File: src/rtl/v810_bus_arb_if.sv
// Bus bundle between the EU instruction/data channels, the arbiter and the MAU request port.
// Handshake: a requester holds xREQ until its one-cycle xACK; MREQ is held until MACK.
interface v810_bus_arb_if;
    logic [31:0] IA;
    logic        IREQ;
    logic [31:0] ID;
    logic        IACK;
    logic [31:0] DA;
    logic [31:0] DD_O;
    logic [31:0] DD_I;
    logic [1:0]  DBC;
    logic [3:0]  DBE;
    logic        DWR;
    logic        DREQ;
    logic        DACK;
    logic [31:0] MA;
    logic [31:0] MD_O;
    logic [31:0] MD_I;
    logic [1:0]  MBC;
    logic [3:0]  MBE;
    logic        MWR;
    logic        MREQ;
    logic        MACK;
    logic        GNT_D;
    logic [1:0]  DBG_STATE;

    modport slave (
        input  IA, IREQ, DA, DD_O, DBC, DBE, DWR, DREQ, MD_I, MACK,
        output ID, IACK, DD_I, DACK, MA, MD_O, MBC, MBE, MWR, MREQ, GNT_D, DBG_STATE
    );

    modport master (
        output IA, IREQ, DA, DD_O, DBC, DBE, DWR, DREQ, MD_I, MACK,
        input  ID, IACK, DD_I, DACK, MA, MD_O, MBC, MBE, MWR, MREQ, GNT_D, DBG_STATE
    );
endinterface

File: src/rtl/v810_bus_arb.sv
// Shares the single MAU request port between EU instruction fetch and EU data channels.
// Data has priority; a starvation counter forces an instruction grant after STARVE_LIMIT data grants.
module v810_bus_arb #(
    parameter int STARVE_LIMIT = 4
) (
    input  logic            CLK,
    input  logic            RESn,
    input  logic            CE,
    v810_bus_arb_if.slave   bus
);
    localparam int CW = (STARVE_LIMIT > 0) ? $clog2(STARVE_LIMIT + 1) : 1;
    localparam logic [CW-1:0] LIMIT_C = CW'(STARVE_LIMIT);

    typedef enum logic [1:0] {IDLE = 2'd0, IGNT = 2'd1, DGNT = 2'd2} state_t;

    state_t        r_state, w_state_nx;
    logic [CW-1:0] r_cnt, w_cnt_nx;
    logic [31:0]   r_ma, w_ma_nx;
    logic [31:0]   r_md, w_md_nx;
    logic [1:0]    r_bc, w_bc_nx;
    logic [3:0]    r_be, w_be_nx;
    logic          r_wr, w_wr_nx;
    logic          r_gnt_d, w_gnt_d_nx;
    logic          w_starve;

    // Forcing an instruction grant only applies when a fetch is actually waiting.
    assign w_starve = bus.IREQ && (STARVE_LIMIT != 0) && (r_cnt == LIMIT_C);

    always_ff @(posedge CLK or negedge RESn) begin
        if (!RESn) begin
            r_state <= IDLE;
            r_cnt   <= '0;
            r_ma    <= '0;
            r_md    <= '0;
            r_bc    <= '0;
            r_be    <= '0;
            r_wr    <= 1'b0;
            r_gnt_d <= 1'b0;
        end else begin
            r_state <= w_state_nx;
            r_cnt   <= w_cnt_nx;
            r_ma    <= w_ma_nx;
            r_md    <= w_md_nx;
            r_bc    <= w_bc_nx;
            r_be    <= w_be_nx;
            r_wr    <= w_wr_nx;
            r_gnt_d <= w_gnt_d_nx;
        end
    end

    always_comb begin
        w_state_nx = r_state;
        w_cnt_nx   = r_cnt;
        w_ma_nx    = r_ma;
        w_md_nx    = r_md;
        w_bc_nx    = r_bc;
        w_be_nx    = r_be;
        w_wr_nx    = r_wr;
        w_gnt_d_nx = r_gnt_d;
        if (CE) begin
            case (r_state)
                IDLE: begin
                    if (bus.DREQ && !w_starve) begin
                        w_state_nx = DGNT;
                        w_ma_nx    = bus.DA;
                        w_md_nx    = bus.DD_O;
                        w_bc_nx    = bus.DBC;
                        w_be_nx    = bus.DBE;
                        w_wr_nx    = bus.DWR;
                        w_gnt_d_nx = 1'b1;
                        if (!bus.IREQ)
                            w_cnt_nx = '0;
                        else if (r_cnt != LIMIT_C)
                            w_cnt_nx = r_cnt + 1'b1;
                    end else if (bus.IREQ) begin
                        w_state_nx = IGNT;
                        w_ma_nx    = bus.IA;
                        w_md_nx    = '0;
                        w_bc_nx    = 2'b10;
                        w_be_nx    = 4'hF;
                        w_wr_nx    = 1'b0;
                        w_gnt_d_nx = 1'b0;
                        w_cnt_nx   = '0;
                    end
                end
                IGNT, DGNT: begin
                    if (bus.MACK)
                        w_state_nx = IDLE;
                end
                default: w_state_nx = IDLE;
            endcase
        end
    end

    assign bus.MREQ      = (r_state != IDLE);
    assign bus.MA        = r_ma;
    assign bus.MD_O      = r_md;
    assign bus.MBC       = r_bc;
    assign bus.MBE       = r_be;
    assign bus.MWR       = r_wr;
    assign bus.GNT_D     = r_gnt_d;
    assign bus.IACK      = bus.MACK && CE && (r_state == IGNT);
    assign bus.DACK      = bus.MACK && CE && (r_state == DGNT);
    assign bus.ID        = bus.MD_I;
    assign bus.DD_I      = bus.MD_I;
    assign bus.DBG_STATE = r_state;
endmodule

File: src/flat_wrapper.sv
// flat-port wrapper written by rule: the top's interface ports become plain ports
module v810_bus_arb_flat 
#(
    parameter int STARVE_LIMIT = 4
)
  (CLK, RESn, CE, bus_IA, bus_IREQ, bus_DA, bus_DD_O, bus_DBC, bus_DBE, bus_DWR, bus_DREQ, bus_MD_I, bus_MACK, bus_ID, bus_IACK, bus_DD_I, bus_DACK, bus_MA, bus_MD_O, bus_MBC, bus_MBE, bus_MWR, bus_MREQ, bus_GNT_D, bus_DBG_STATE);
  v810_bus_arb_if bus_i ();
  input  logic CLK;
  input  logic RESn;
  input  logic CE;
  input wire logic [$bits(bus_i.IA)-1:0] bus_IA;
  input wire logic [$bits(bus_i.IREQ)-1:0] bus_IREQ;
  input wire logic [$bits(bus_i.DA)-1:0] bus_DA;
  input wire logic [$bits(bus_i.DD_O)-1:0] bus_DD_O;
  input wire logic [$bits(bus_i.DBC)-1:0] bus_DBC;
  input wire logic [$bits(bus_i.DBE)-1:0] bus_DBE;
  input wire logic [$bits(bus_i.DWR)-1:0] bus_DWR;
  input wire logic [$bits(bus_i.DREQ)-1:0] bus_DREQ;
  input wire logic [$bits(bus_i.MD_I)-1:0] bus_MD_I;
  input wire logic [$bits(bus_i.MACK)-1:0] bus_MACK;
  output wire logic [$bits(bus_i.ID)-1:0] bus_ID;
  output wire logic [$bits(bus_i.IACK)-1:0] bus_IACK;
  output wire logic [$bits(bus_i.DD_I)-1:0] bus_DD_I;
  output wire logic [$bits(bus_i.DACK)-1:0] bus_DACK;
  output wire logic [$bits(bus_i.MA)-1:0] bus_MA;
  output wire logic [$bits(bus_i.MD_O)-1:0] bus_MD_O;
  output wire logic [$bits(bus_i.MBC)-1:0] bus_MBC;
  output wire logic [$bits(bus_i.MBE)-1:0] bus_MBE;
  output wire logic [$bits(bus_i.MWR)-1:0] bus_MWR;
  output wire logic [$bits(bus_i.MREQ)-1:0] bus_MREQ;
  output wire logic [$bits(bus_i.GNT_D)-1:0] bus_GNT_D;
  output wire logic [$bits(bus_i.DBG_STATE)-1:0] bus_DBG_STATE;
  assign bus_i.IA = bus_IA;
  assign bus_i.IREQ = bus_IREQ;
  assign bus_i.DA = bus_DA;
  assign bus_i.DD_O = bus_DD_O;
  assign bus_i.DBC = bus_DBC;
  assign bus_i.DBE = bus_DBE;
  assign bus_i.DWR = bus_DWR;
  assign bus_i.DREQ = bus_DREQ;
  assign bus_i.MD_I = bus_MD_I;
  assign bus_i.MACK = bus_MACK;
  assign bus_ID = bus_i.ID;
  assign bus_IACK = bus_i.IACK;
  assign bus_DD_I = bus_i.DD_I;
  assign bus_DACK = bus_i.DACK;
  assign bus_MA = bus_i.MA;
  assign bus_MD_O = bus_i.MD_O;
  assign bus_MBC = bus_i.MBC;
  assign bus_MBE = bus_i.MBE;
  assign bus_MWR = bus_i.MWR;
  assign bus_MREQ = bus_i.MREQ;
  assign bus_GNT_D = bus_i.GNT_D;
  assign bus_DBG_STATE = bus_i.DBG_STATE;
  v810_bus_arb #(.STARVE_LIMIT(STARVE_LIMIT)) u_core (.CLK(CLK), .RESn(RESn), .CE(CE), .bus(bus_i));
endmodule
File: config.mk
export PLATFORM = ihp-sg13g2
export DESIGN_NAME = v810_bus_arb_flat
export DESIGN_NICKNAME = d
export VERILOG_FILES = /design/src/rtl/v810_bus_arb_if.sv /design/src/rtl/v810_bus_arb.sv /design/src/flat_wrapper.sv
export SDC_FILE = /design/constraint.sdc
export NUM_CORES = 1
export LEC_CHECK = 0
export ABC_AREA = 1
export BUFFER_PORTS_ARGS = -buffer_cell sg13g2_buf_4
export CAP_MARGIN = 30
export CORE_MARGIN = 20
export CORE_UTILIZATION = 49
export DETAILED_ROUTE_END_ITERATION = 8
export PLACE_DENSITY = 0.95
export SLEW_MARGIN = 30
export SYNTH_ARGS = -nofsm -noshare
export SYNTH_HDL_FRONTEND = slang
export SYNTH_SLANG_ARGS = --single-unit
File: constraint.sdc
create_clock -name CLK -period 2.99 [get_ports CLK]
set_clock_uncertainty 0.15 [all_clocks]
set_input_delay 0.1495 -clock CLK [delete_from_list [all_inputs] [get_ports CLK]]
set_output_delay 0.1495 -clock CLK [all_outputs]
set_load 0.03 [all_outputs]
======== Yosys cells after proc, flatten, opt, wreduce, memory -nomap -nowiden ========
Index checks and enable logic that the tools add are counted.
word-level totals
  bits in registers ....................... 77
  bits in latches ......................... 0
  RAM bits ................................ 0
  bits in read-only memories .............. 0
  input bits .............................. 141
  output and inout port bits .............. 141
  logic and storage cells ................. 48
  memories kept ........................... 0
cells by class
  add/sub/neg operators ................... 1
  multiply operators ...................... 0
  div/mod/pow operators ................... 0
  order comparisons ....................... 0
  equal/unequal tests ..................... 7
  shift operators ......................... 0
  multiplexer cells ....................... 19
  bitwise logic cells ..................... 0
  reduce and logical (&&, ||, !) cells .... 13
operator list
  operator                                                         number
  32-bit 2-to-1 mux                                                4
  3-bit 2-to-1 mux                                                 4
  2-bit 2-to-1 mux                                                 5
  4-bit 2-to-1 mux                                                 2
  3-bit != test, second input constant                             2
  3-bit AND reduction                                              2
  1-bit logical AND                                                5
  2-bit case mux with 2 select lines                               1
  4-bit AND reduction                                              1
  2-bit nonzero test                                               2
  3-bit by 1-bit adder with 3-bit output, second input constant    1
  3-bit == test, second input constant                             1
  1-bit 2-to-1 mux                                                 3
  3-bit by 2-bit != test with 1-bit output, second input constant  1
  2-bit by 1-bit == test with 1-bit output, second input constant  1
  2-bit == test, second input constant                             1
  2-bit logical NOT                                                1
  2-bit != test, second input constant                             1
  2-bit OR reduction                                               1
  1-bit logical NOT                                                1

======== Depth between registers and ports, before layout ========
Gate-level depths: netlist (run 1).
  depth in word-level cells ............... 6
  depth in mapped cells ................... 8
  depth with buffers taken out ............ 7

======== Worst setup path after synthesis (run 1) ========
Ideal clock, no wire load.
  path kind ............................... reg-to-reg
  from .................................... register u_core.r_state[0], in the netlist u_core.bus.DBG_STATE[0]
  to ...................................... register u_core.r_md[0], in the netlist u_core.bus.MD_O[0]
  library setup time ...................... 128 ps
  arrival time ............................ 882 ps
  data required time ...................... 2712 ps
  setup slack ............................. 1830 ps
  cell stages (with the launch flop) ...... 7
  buffers on the path ..................... 1
  period minus slack after synthesis ...... 1160 ps
  cells stage by stage .................... dfrbpq_1 > nor2_2 > nand2_2 > nor2_2 > buf_8 > nand2_1 > o21ai_1
between the ends
  cells in the longest elaborated chain, start to end .. 2
RTL lines
  item                                  line                RTL
  start: declaration                    v810_bus_arb.sv:16  state_t r_state, w_state_nx;
  start signal: assignment              v810_bus_arb.sv:40  r_state <= w_state_nx;
  2-bit logical NOT                     v810_bus_arb.sv:61  case (r_state)
  3-bit AND reduction (no source line)  --
  end signal: assignment                v810_bus_arb.sv:43  r_md <= w_md_nx;
  end: declaration                      v810_bus_arb.sv:19  logic [31:0] r_md, w_md_nx;
No other way between the ends.
A chain may end at the register's enable or synchronous reset.

======== Worst setup path after layout (run 1) ========
  from .................................... input port CE
  to ...................................... register u_core.r_ma[4], in the netlist u_core.bus.MA[4]
between the ends
  cells in the longest elaborated chain, start to end .. 1
RTL lines
  item                                  line                RTL
  start: declaration                    flat_wrapper.sv:10  input logic CE;
  3-bit AND reduction (no source line)  --
  end signal: assignment                v810_bus_arb.sv:42  r_ma <= w_ma_nx;
  end: declaration                      v810_bus_arb.sv:18  logic [31:0] r_ma, w_ma_nx;
No other way between the ends.

==> results.cfg, run 1 <==
[outcome]
outcome = finished, violations left
violations = fanout limit

[global_routing]
vias_in_the_first_global_route = 4660
grt_antenna_before_repair = 0
grt_overflow = 0
all_layer_gr_usage_pct = 12.6
grt_first_pass_wirelength_um = 36500
largest_net_degree_at_the_start_of_global_routing = 17

[clocking]
clk_pin_slew_worst_paths_ns = 0.03
cts-root-to-sink-buffers = 2
cts_tree = built
number_of_levels_the_h_tree_was_split_into = 4
cts_hold_buffers = 107
worst_skew_pair_latency_ns = 0.33
cts_setup_buffers = 0
numClockSinks = 77
cts_resized = 0
clock_tree.root_cell = sg13g2_buf_4
tritoncts.num_buffers = 17

[power]
share_comb_of_total_power_pct = 39.5
power_switching_w = 0.00156
internal_power_w = 0.00334
power_per_cell_area_nw_per_um2 = 414
power_frac_clock_pct = 14.1
seq_power_share_pct = 46.5
cellLeakagePower_nw = 300
peakVddDrop_mv = 5.66
p_sw_share_pct = 31.8

[logic_synthesis]
synth.top_cell.area_share_pct = 51.0
synth_warnings = 1
netlist-cell-type-count = 21
syn_area_per_cell_um2 = 13.4
synth_top_cells_by_area = sg13g2_dfrbpq_1, sg13g2_nand2_1, sg13g2_inv_1, sg13g2_nand3_1, sg13g2_buf_1
postSynthCellCount = 553
synth_top_area_cell = sg13g2_dfrbpq_1
synth.yosys.seq_area_share_pct = 51.0
mappedNetlistArea_um2 = 7400
synth.ff_latch_count = 77
mappedNetlistNets = 694

[detailed_routing]
drtAntennaViolNets = 0
vias_per_cell = 5.91
drcViolationCount = 0
routed_length_per_instance_um = 29.9
drt-total-wl_um = 24600
vias_after_detailed_routing = 4863
firstDrtPassIters = 5
drt_first_iter_violations = 326

[placed_design]
hpwl_um = 16600
dpl.cell_count = 696
pre_cts_ws_ns = 1.08
io_buffer_count = 185
detailed_place.area_um2 = 9670
replace_congestion = 0.577

[sta]
layout_min_cycle_time_ns = 2.45
grt_setup_unrepaired = no
hold_viol = 0
total_setup_violations_reported_at_the_end_of_the_flow = 0
final_min_period_over_clock_period_pct = 82.0
final-max-slew-violation-count = 0
slew-limit-headroom_pct = 90.2
drv_fanout = 1
tns_ns = 0
actual_transition_at_the_worst_max_transition_pin_ns = 0.245
fin_ws_ns = 0.538
clock.fmax_ghz = 0.408

[floorplanning]
fp-row-count = 31
die_outline_area_um2 = 26500
core_area_um2 = 14300
taps = 0
dieWidth_um = 163
chipHeight_um = 163
pin_count = 282
initial_core_util_pct = 51.6

[worst_hold_path]
whs_path_depth = 6
hp-start = bus_MACK
path_class_of_the_lowest_slack_min_delay_path = input port to register
hold_endpoint = u_core.bus.DBG_STATE[0]

[worst_setup_path]
worst_endpoint_data_arrival_time_ns = 2.51
critPathCaptureType = register
worst-setup-path-type = input port to register
worstReg2RegEnd = u_core.bus.MA[4]
worst_reg2reg_startpoint = u_core.bus.DBG_STATE[0]
critical-path-top-cell-by-count = sg13g2_buf_1
kind_of_launch_point_of_the_worst_setup_path = input port
worst-endpoint-required_ns = 3.05
critical-path-top-delay-family = buffers and inverters
critical_path.n_buffers_inverters = 9
rr_worst_depth = 10
cell_type_of_the_slowest_stage_on_the_worst_timing_path = sg13g2_dlygate4sd3_1
reg2reg_setup_slack_ns = 0.59
worst_path_largest_cell_delay_ns = 0.42
crit_path_cell_trace = dlygate4sd3_1, buf_4, inv_1, nor2_2, nand2_2, buf_1, inv_1, buf_1, buf_1, buf_1, nand3_1, dlygate4sd3_1, nand2_1
worst-path-max-fanout = 8

[layout]
instances_no_fill = 823
post-route-cell-area_um2 = 11800
synthToLayoutAreaGrowth_pct = 59.8
layout.filler_cells = 473
drive_gt1_share_pct = 25.3
antenna_cells_inserted = 0
nets = 963

[run]
max-cap-violations = 0
-- cells in the mapped netlist --
master and count:
sg13g2_nand2_2 2, sg13g2_dfrbpq_1 77, sg13g2_nand4_1 1, sg13g2_nor2b_1 3, sg13g2_nand2b_1 4, sg13g2_a21o_1 1, sg13g2_buf_8 5, sg13g2_a22oi_1 5
sg13g2_buf_4 3, sg13g2_buf_2 6, sg13g2_nor2_2 3, sg13g2_xor2_1 2, sg13g2_buf_1 75, sg13g2_o21ai_1 34, sg13g2_nand2_1 144, sg13g2_nand3_1 67
sg13g2_inv_1 115, sg13g2_nor4_1 1, sg13g2_nor2_1 2, sg13g2_a21oi_1 2, sg13g2_nor3_1 1
-- layout by cell type (no fill, tap or decap) --
master,instances
sg13g2_nor3_1,1
sg13g2_nand2_1,144
sg13g2_nor2_1,2
sg13g2_nand4_1,1
sg13g2_nand2_2,2
sg13g2_nor2_2,3
sg13g2_nor2b_1,3
sg13g2_dfrbpq_1,77
sg13g2_o21ai_1,34
sg13g2_a22oi_1,5
sg13g2_inv_1,118
sg13g2_nand3_1,67
sg13g2_buf_4,186
sg13g2_buf_1,46
sg13g2_a21oi_1,2
sg13g2_xor2_1,2
sg13g2_dlygate4sd3_1,107
sg13g2_buf_2,1
sg13g2_buf_8,16
sg13g2_nand2b_1,4
sg13g2_a21o_1,1
sg13g2_nor4_1,1
-- state kept, by name, summed over array words and instances (netlist names) --
signal and count:
u_core.bus.MWR 1, u_core.bus.MBC 2, u_core.r_cnt 3, u_core.bus.MA 32, u_core.bus.DBG_STATE 2, u_core.bus.MBE 4
u_core.bus.GNT_D 1, u_core.bus.MD_O 32
-- final cells by class --
type                    count  area (um^2)  share of cell area [%]
repair buffers            339         4780                    40.4
flip-flops and latches     77         3770                    31.9
multi-input cells         272         2240                    18.9
inverters                 115          626                    5.30
clock buffers              17          392                    3.32
clock inverters             3         16.3                   0.138
-- cells by family after synthesis --
family / Yosys count / synth area share (%)
DFF: 77 / 51.0
buffers and inverters: 204 / 18.7
AOI/OAI and AO/OA: 42 / 5.32
and+or+nand+nor: 228 / 24.6
xor gates and xnor gates: 2 / 0.392
-- per-stage QoR --
stage                     util [%]  total power, W  hold WS [ns]
after floorplan                  -         0.00317        0.0965
after global placement        67.4         0.00392         0.135
after detailed placement      67.4         0.00399         0.137
after CTS                     82.4         0.00483        0.0365
after global routing          82.4         0.00510        0.0763
final                         82.4         0.00490        0.0544
-- worst min-delay path, delay by kind of cell --
| kind | cells | cell delay, ns |
|---|---|---|
| and+or+nand+nor | 4 | 0.22 |
| buffers and inverters | 2 | 0.12 |
-- how the worst max path moves through the flow --
stage / start / to / depth (start not counted)
CTS: CE / u_core.bus.MA[7] / 13
global placement: bus_DREQ / u_core.bus.MA[4] / 11
detailed placement: bus_DREQ / u_core.bus.MA[7] / 11
finish: CE / u_core.bus.MA[4] / 13
floorplan: u_core.bus.DBG_STATE[0] / u_core.bus.MD_O[0] / 6
global route: CE / u_core.bus.MA[4] / 13
-- per-layer routing --
| layer | wire [um] | up-vias | track usage [%] |
|---|---|---|---|
| Metal1 | - | 2202 | - |
| Metal4 | 2910 | 0 | 2.07 |
| Metal5 | 0 | - | 0 |
| Metal3 | 7930 | 385 | 14.0 |
| Metal2 | 13700 | 2276 | 37.7 |
-- power groups by stage --
| stage | clock network (W) | logic [W] | registers (W) |
|---|---|---|---|
| 3_5_place_dp | 0 | 0.00172 | 0.00227 |
| 3_3_place_gp | 0 | 0.00167 | 0.00225 |
| 4_1_cts | 0.000686 | 0.00188 | 0.00226 |
| 2_1_floorplan | 0 | 0.000531 | 0.00264 |
| 6_report | 0.000690 | 0.00193 | 0.00228 |
| 5_1_grt | 0.000732 | 0.00205 | 0.00231 |
Note: power is estimated with default switching activity, not from simulation.
==> inputs of run 2 (changes only) <==
--- a/config.mk
+++ b/config.mk
@@ -9,9 +9,9 @@
 export BUFFER_PORTS_ARGS = -buffer_cell sg13g2_buf_4
 export CAP_MARGIN = 30
 export CORE_MARGIN = 20
-export CORE_UTILIZATION = 49
+export CORE_UTILIZATION = 45
 export DETAILED_ROUTE_END_ITERATION = 8
-export PLACE_DENSITY = 0.95
+export PLACE_DENSITY = 0.92
 export SLEW_MARGIN = 30
 export SYNTH_ARGS = -nofsm -noshare
 export SYNTH_HDL_FRONTEND = slang
==> constraint.sdc (replaced) <==
create_clock -name CLK -period 2.5 [get_ports CLK]
set_clock_uncertainty 0.15 [all_clocks]
set_input_delay 0.125 -clock CLK [delete_from_list [all_inputs] [get_ports CLK]]
set_output_delay 0.125 -clock CLK [all_outputs]
set_load 0.03 [all_outputs]
==> run 2 against run 1 <==
Effect of this change: the run still ends with fanout limit unresolved; die area is 6.7% higher; combinational power up 18%; register-to-register slack got worse by 0.09 ns; utilization is 8.2 points lower; first-iteration DRC count fell by 28%; worst setup slack got worse by 0.068 ns; routed wire length down 6.9%; critical path depth did not move; global-route usage fell by 1.8 points; highest routed layer unchanged.
==> results.cfg, run 2 (synthesis gave the netlist of run 1 again) <==
[outcome]
outcome = finished, violations left
violations = fanout limit

[clocking]
numClockSinks = 77
cts_resized = 0
number_of_levels_the_h_tree_was_split_into = 4
clock_tree.root_cell = sg13g2_buf_4
worst_skew_pair_latency_ns = 0.33
clk_pin_slew_worst_paths_ns = 0.03
cts-root-to-sink-buffers = 2
cts_tree = built
tritoncts.num_buffers = 17

[power]
power_per_cell_area_nw_per_um2 = 491
design_power_total_w = 0.00581
cellLeakagePower_nw = 391
peakVddDrop_mv = 12.7

[layout]
drive_gt1_share_pct = 25.2
synthToLayoutAreaGrowth_pct = 59.8
antenna_cells_inserted = 0
layout.filler_cells = 631
final_common_cell = sg13g2_buf_4
mostFrequentLayoutCells = sg13g2_buf_4, sg13g2_nand2_1, sg13g2_inv_1, sg13g2_dlygate4sd3_1, sg13g2_dfrbpq_1
nets = 963
post-route-cell-area_um2 = 11800

[placed_design]
detailed_place.area_um2 = 9660
hpwl_um = 16000
io_buffer_count = 185
replace_congestion = 0.582
pre_cts_ws_ns = 0.752

[sta]
grt_setup_unrepaired = no
layout_min_cycle_time_ns = 2.03
fin_ws_ns = 0.470
slew-limit-headroom_pct = 90.1
final-max-slew-violation-count = 0
clock.fmax_ghz = 0.493
final_min_period_over_clock_period_pct = 81.2
actual_transition_at_the_worst_max_transition_pin_ns = 0.249
total_setup_violations_reported_at_the_end_of_the_flow = 0
hold_viol = 0
drv_fanout = 1
whs_ns = 0.0427
tns_ns = 0

[global_routing]
largest_net_degree_at_the_start_of_global_routing = 17
vias_in_the_first_global_route = 4510
grt_overflow = 0
grt_antenna_before_repair = 0
grt_first_pass_wirelength_um = 34100
all_layer_gr_usage_pct = 10.9

[detailed_routing]
vias_per_cell = 5.51
drt_first_iter_violations = 235
drtAntennaViolNets = 0
metal3_length_um = 8190
drcViolationCount = 0
firstDrtPassIters = 4
routed_length_per_instance_um = 27.8
wl_metal4_um = 1570
vias_after_detailed_routing = 4535
drt-total-wl_um = 22900
metal2Wirelength_um = 13100

[worst_setup_path]
worst-endpoint-required_ns = 2.55
worst-setup-path-type = input port to register
reg2reg_setup_slack_ns = 0.50
worst_path_largest_cell_delay_ns = 0.39
rr_worst_depth = 10
critical-path-top-cell-by-count = sg13g2_buf_1
worst_endpoint_data_arrival_time_ns = 2.08
kind_of_launch_point_of_the_worst_setup_path = input port
worstReg2RegEnd = u_core.bus.MA[4]
critPathCaptureType = register
crit_path_cell_trace = dlygate4sd3_1, buf_4, nand2_1, inv_1, nand2_2, buf_1, buf_1, buf_1, buf_1, nand3_1, nand3_1, dlygate4sd3_1, nand2_1
worst_reg2reg_startpoint = u_core.r_cnt[0]
worst-path-max-fanout = 8
cell_type_of_the_slowest_stage_on_the_worst_timing_path = sg13g2_dlygate4sd3_1

[worst_hold_path]
path_class_of_the_lowest_slack_min_delay_path = input port to register
whs_path_depth = 6
hp-start = bus_MACK
hold_endpoint = u_core.bus.DBG_STATE[1]

[run]
max-cap-violations = 0

[floorplanning]
taps = 0
dieWidth_um = 168
initial_core_util_pct = 46.4
pin_count = 282
die_outline_area_um2 = 28300
fp-row-count = 33
chipHeight_um = 168
core_area_um2 = 15900
==> run 2: timing repair <==
item,in CTS,in global routing
setup buffers,0,0
hold buffers,107,0
endpoints found under the hold margin,79,0
==> run 2: routing by layer <==
layer   global-route usage [%]  vias to the layer above  share of wire, %
Metal4                   0.967                        0               6.9
Metal3                    13.2                      252                36
Metal2                    31.8                     2084                57
Metal5                       0                        -                 0
Metal1                       -                     2199                 -
==> run 2: how the worst max path moves through the flow <==
stage,from,endpoint,slack (ns),cells past startpoint
6_report,bus_IREQ,u_core.bus.MA[4],0.47,13
5_1_grt,u_core.r_cnt[0],u_core.bus.MA[4],0.38,10
4_1_cts,u_core.bus.DBG_STATE[0],u_core.bus.MA[19],0.58,8
3_5_place_dp,u_core.r_cnt[0],u_core.bus.MD_O[21],0.75,9
3_3_place_gp,u_core.r_cnt[0],u_core.bus.MD_O[23],0.78,9
2_1_floorplan,u_core.bus.DBG_STATE[0],u_core.bus.MD_O[0],1.34,6
==> run 2: final cells by class <==
class	instances	area (um^2)	area share (%)
multi-input cells	272	2240	18.9
clock buffers	17	392	3.32
inverters	115	626	5.30
clock inverters	3	16.3	0.138
flip-flops and latches	77	3770	31.9
repair buffers	339	4770	40.4
==> run 2: power by group <==
part	internal (W)	switching [W]
clock	0.000485	0.000321
sequential	0.00247	0.000254
combinational	0.00104	0.00124
total	0.00399	0.00182
==> run 2: critical path, delay by kind of cell <==
family,cells,cell delay (ns)
buffers and inverters,8,1.60
and+or+nand+nor,5,0.35
==> run 2: per-stage QoR <==
step	instances	util, %
detailed placement	696	60.7
CTS	823	74.2
global route	823	74.2
global placement	696	60.7
floorplan	553	-
finish	823	74.2
==> inputs of run 3 (changes only) <==
--- a/config.mk
+++ b/config.mk
@@ -5,11 +5,11 @@
 export SDC_FILE = /design/constraint.sdc
 export NUM_CORES = 1
 export LEC_CHECK = 0
-export ABC_AREA = 1
+export ABC_AREA = 0
 export BUFFER_PORTS_ARGS = -buffer_cell sg13g2_buf_4
 export CAP_MARGIN = 30
 export CORE_MARGIN = 20
-export CORE_UTILIZATION = 45
+export CORE_UTILIZATION = 44
 export DETAILED_ROUTE_END_ITERATION = 8
 export PLACE_DENSITY = 0.92
 export SLEW_MARGIN = 30
==> constraint.sdc (replaced) <==
create_clock -name CLK -period 2.1 [get_ports CLK]
set_clock_uncertainty 0.15 [all_clocks]
set_input_delay 0.105 -clock CLK [delete_from_list [all_inputs] [get_ports CLK]]
set_output_delay 0.105 -clock CLK [all_outputs]
set_load 0.03 [all_outputs]
==> run 3 against run 2 <==
Effect of this change: the flow still finishes with violations (fanout limit); critical path type is now register to register; largest cell class unchanged; via count shrank 19%; combinational power up 20%; global-route usage shrank 0.26 points; hold slack improved by 0.017 ns; sequential power up 22%.
==> results.cfg, run 3 <==
[outcome]
outcome = finished, violations left
violations = fanout limit

[sta]
drv_fanout = 1
hold_viol = 0
clock.fmax_ghz = 0.499
layout_min_cycle_time_ns = 2.00
fin_ws_ns = 0.0971
grt_setup_unrepaired = no
slew-limit-headroom_pct = 89.5
total_setup_violations_reported_at_the_end_of_the_flow = 0
final_min_period_over_clock_period_pct = 95.4
tns_ns = 0
final-max-slew-violation-count = 0
actual_transition_at_the_worst_max_transition_pin_ns = 0.264

[worst_setup_path]
worst-endpoint-required_ns = 2.16
reg2reg_setup_slack_ns = 0.1
critical_path.n_buffers_inverters = 3
worst_reg2reg_startpoint = u_core.r_cnt[0]
worst-path-max-fanout = 7
cell_type_of_the_slowest_stage_on_the_worst_timing_path = sg13g2_dlygate4sd3_1
worstReg2RegEnd = u_core.bus.MA[14]
critical-path-top-delay-family = buffers and inverters
kind_of_launch_point_of_the_worst_setup_path = register
worst_path_largest_cell_delay_ns = 0.40
worst_endpoint_data_arrival_time_ns = 2.07
crit_path_cell_trace = nand2b_1, o21ai_1, buf_1, buf_1, mux2_1, dlygate4sd3_1, mux2_1
rr_worst_depth = 7
worst-setup-path-type = register to register
critPathCaptureType = register

[floorplanning]
core_area_um2 = 15100
taps = 0
die_outline_area_um2 = 27300
initial_core_util_pct = 45.8
chipHeight_um = 165
pin_count = 282
fp-row-count = 32
dieWidth_um = 165

[clocking]
number_of_levels_the_h_tree_was_split_into = 4
numClockSinks = 77
clock_tree.root_cell = sg13g2_buf_4
tritoncts.num_buffers = 17
cts_tree = built
worst_skew_pair_latency_ns = 0.33
clk_pin_slew_worst_paths_ns = 0.03
cts-root-to-sink-buffers = 2

[global_routing]
vias_in_the_first_global_route = 3846
largest_net_degree_at_the_start_of_global_routing = 17
grt_antenna_before_repair = 0
grt_overflow = 0
all_layer_gr_usage_pct = 10.6
grt_first_pass_wirelength_um = 31200

[placed_design]
replace_congestion = 0.567
detailed_place.area_um2 = 9060
hpwl_um = 14200
pre_cts_ws_ns = 0.443
dpl.cell_count = 516
io_buffer_count = 185

[power]
power_switching_w = 0.00212
share_comb_of_total_power_pct = 38.9
power_frac_clock_pct = 13.9
cellLeakagePower_nw = 387
peakVddDrop_mv = 9.50
seq_power_share_pct = 47.2
p_sw_share_pct = 30.2
power_per_cell_area_nw_per_um2 = 623
internal_power_w = 0.00491

[worst_hold_path]
path_class_of_the_lowest_slack_min_delay_path = input port to output port
whs_path_depth = 0
hold_endpoint = bus_DD_I[22]
hp-start = bus_MD_I[22]

[detailed_routing]
drt_first_iter_violations = 257
vias_per_cell = 5.67
drcViolationCount = 0
firstDrtPassIters = 4
vias_after_detailed_routing = 3676
drtAntennaViolNets = 0
drt-total-wl_um = 22000
routed_length_per_instance_um = 33.9

[logic_synthesis]
netlist-cell-type-count = 20
synth_warnings = 1
synth_top_cells_by_area = sg13g2_dfrbpq_1, sg13g2_mux2_1, sg13g2_buf_1, sg13g2_o21ai_1, sg13g2_nand2_1
synth.yosys.seq_area_share_pct = 54.6
synth.top_cell.area_share_pct = 54.6
synth_top_cells_by_count = sg13g2_dfrbpq_1, sg13g2_buf_1, sg13g2_mux2_1
postSynth.topFlopCell = sg13g2_dfrbpq_1
synth.ff_latch_count = 77
mappedNetlistNets = 516
mappedNetlistArea_um2 = 6910
synth_top_area_cell = sg13g2_dfrbpq_1
syn_area_per_cell_um2 = 18.4
post-synth-top-count-cell = sg13g2_dfrbpq_1
postSynthCellCount = 375

[layout]
finish.utilization_pct = 74.7
mostFrequentLayoutCells = sg13g2_buf_4, sg13g2_dlygate4sd3_1, sg13g2_dfrbpq_1, sg13g2_mux2_1, sg13g2_inv_1
synthToLayoutAreaGrowth_pct = 63.2
nets = 788
instances_no_fill = 648
post-route-cell-area_um2 = 11300
antenna_cells_inserted = 0
final_common_cell = sg13g2_buf_4
drive_gt1_share_pct = 32.3

[run]
max-cap-violations = 0
==> run 3: metrics by stage <==
stage                     total power (W)  hold WS (ns)
after floorplan                   0.00466        0.0519
after global placement            0.00569        0.0602
after detailed placement          0.00578        0.0602
after CTS                         0.00694       -0.0281
after global routing              0.00730        0.0603
final                             0.00703        0.0600
==> run 3: metal layers <==
layer | track usage, % | vias up | wire length [um]
Metal5 | 0 | - | 49
Metal4 | 0.606 | 2 | 1020
Metal3 | 15.8 | 168 | 9530
Metal2 | 27.4 | 1760 | 11400
Metal1 | - | 1746 | -
==> run 3: logic make-up after synthesis <==
logic type / share of synthesized area (%)
AND/OR/NAND/NOR: 6.09
flip-flops: 54.6
buffers and inverters: 15.7
AO/OA/AOI/OAI: 6.85
multiplexers: 16.8
==> run 3: power groups by stage <==
| stage | Clock (W) | Combinational (W) | Sequential, W |
|---|---|---|---|
| floorplan | 0 | 0.000797 | 0.00386 |
| CTS | 0.000977 | 0.00268 | 0.00328 |
| detailed placement | 0 | 0.00248 | 0.00331 |
| finish | 0.000980 | 0.00273 | 0.00332 |
| global route | 0.00104 | 0.00288 | 0.00337 |
| global placement | 0 | 0.00242 | 0.00327 |
==> run 3: how the worst max path moves through the flow <==
stage / startpoint / endpoint / slack [ns] / depth (start not counted)
after floorplan: u_core.bus.DBG_STATE[0] / u_core.bus.MBC[0] / 0.91 / 7
after global placement: u_core.r_cnt[0] / u_core.bus.MA[27] / 0.52 / 6
after detailed placement: u_core.r_cnt[1] / u_core.bus.MA[28] / 0.44 / 6
after CTS: u_core.r_cnt[1] / u_core.bus.MA[28] / 0.07 / 7
after global routing: u_core.r_cnt[0] / u_core.bus.MA[14] / 0.01 / 7
final: u_core.r_cnt[0] / u_core.bus.MA[14] / 0.1 / 7
==> run 3: area by class of cell <==
type,count,area [um^2]
timing repair buffer,334,4770
fill,518,3810
sequential,77,3770
multi-input combinational,167,2060
clock buffer,17,392
inverter,50,272
clock inverter,3,16.3
==> run 3: repair_timing <==
action | CTS | global route
setup buffers | 0 | 2
resized for setup | 0 | 1
hold endpoints to repair | 80 | 1
hold buffers | 108 | 2
endpoints found under the setup margin | 0 | 17
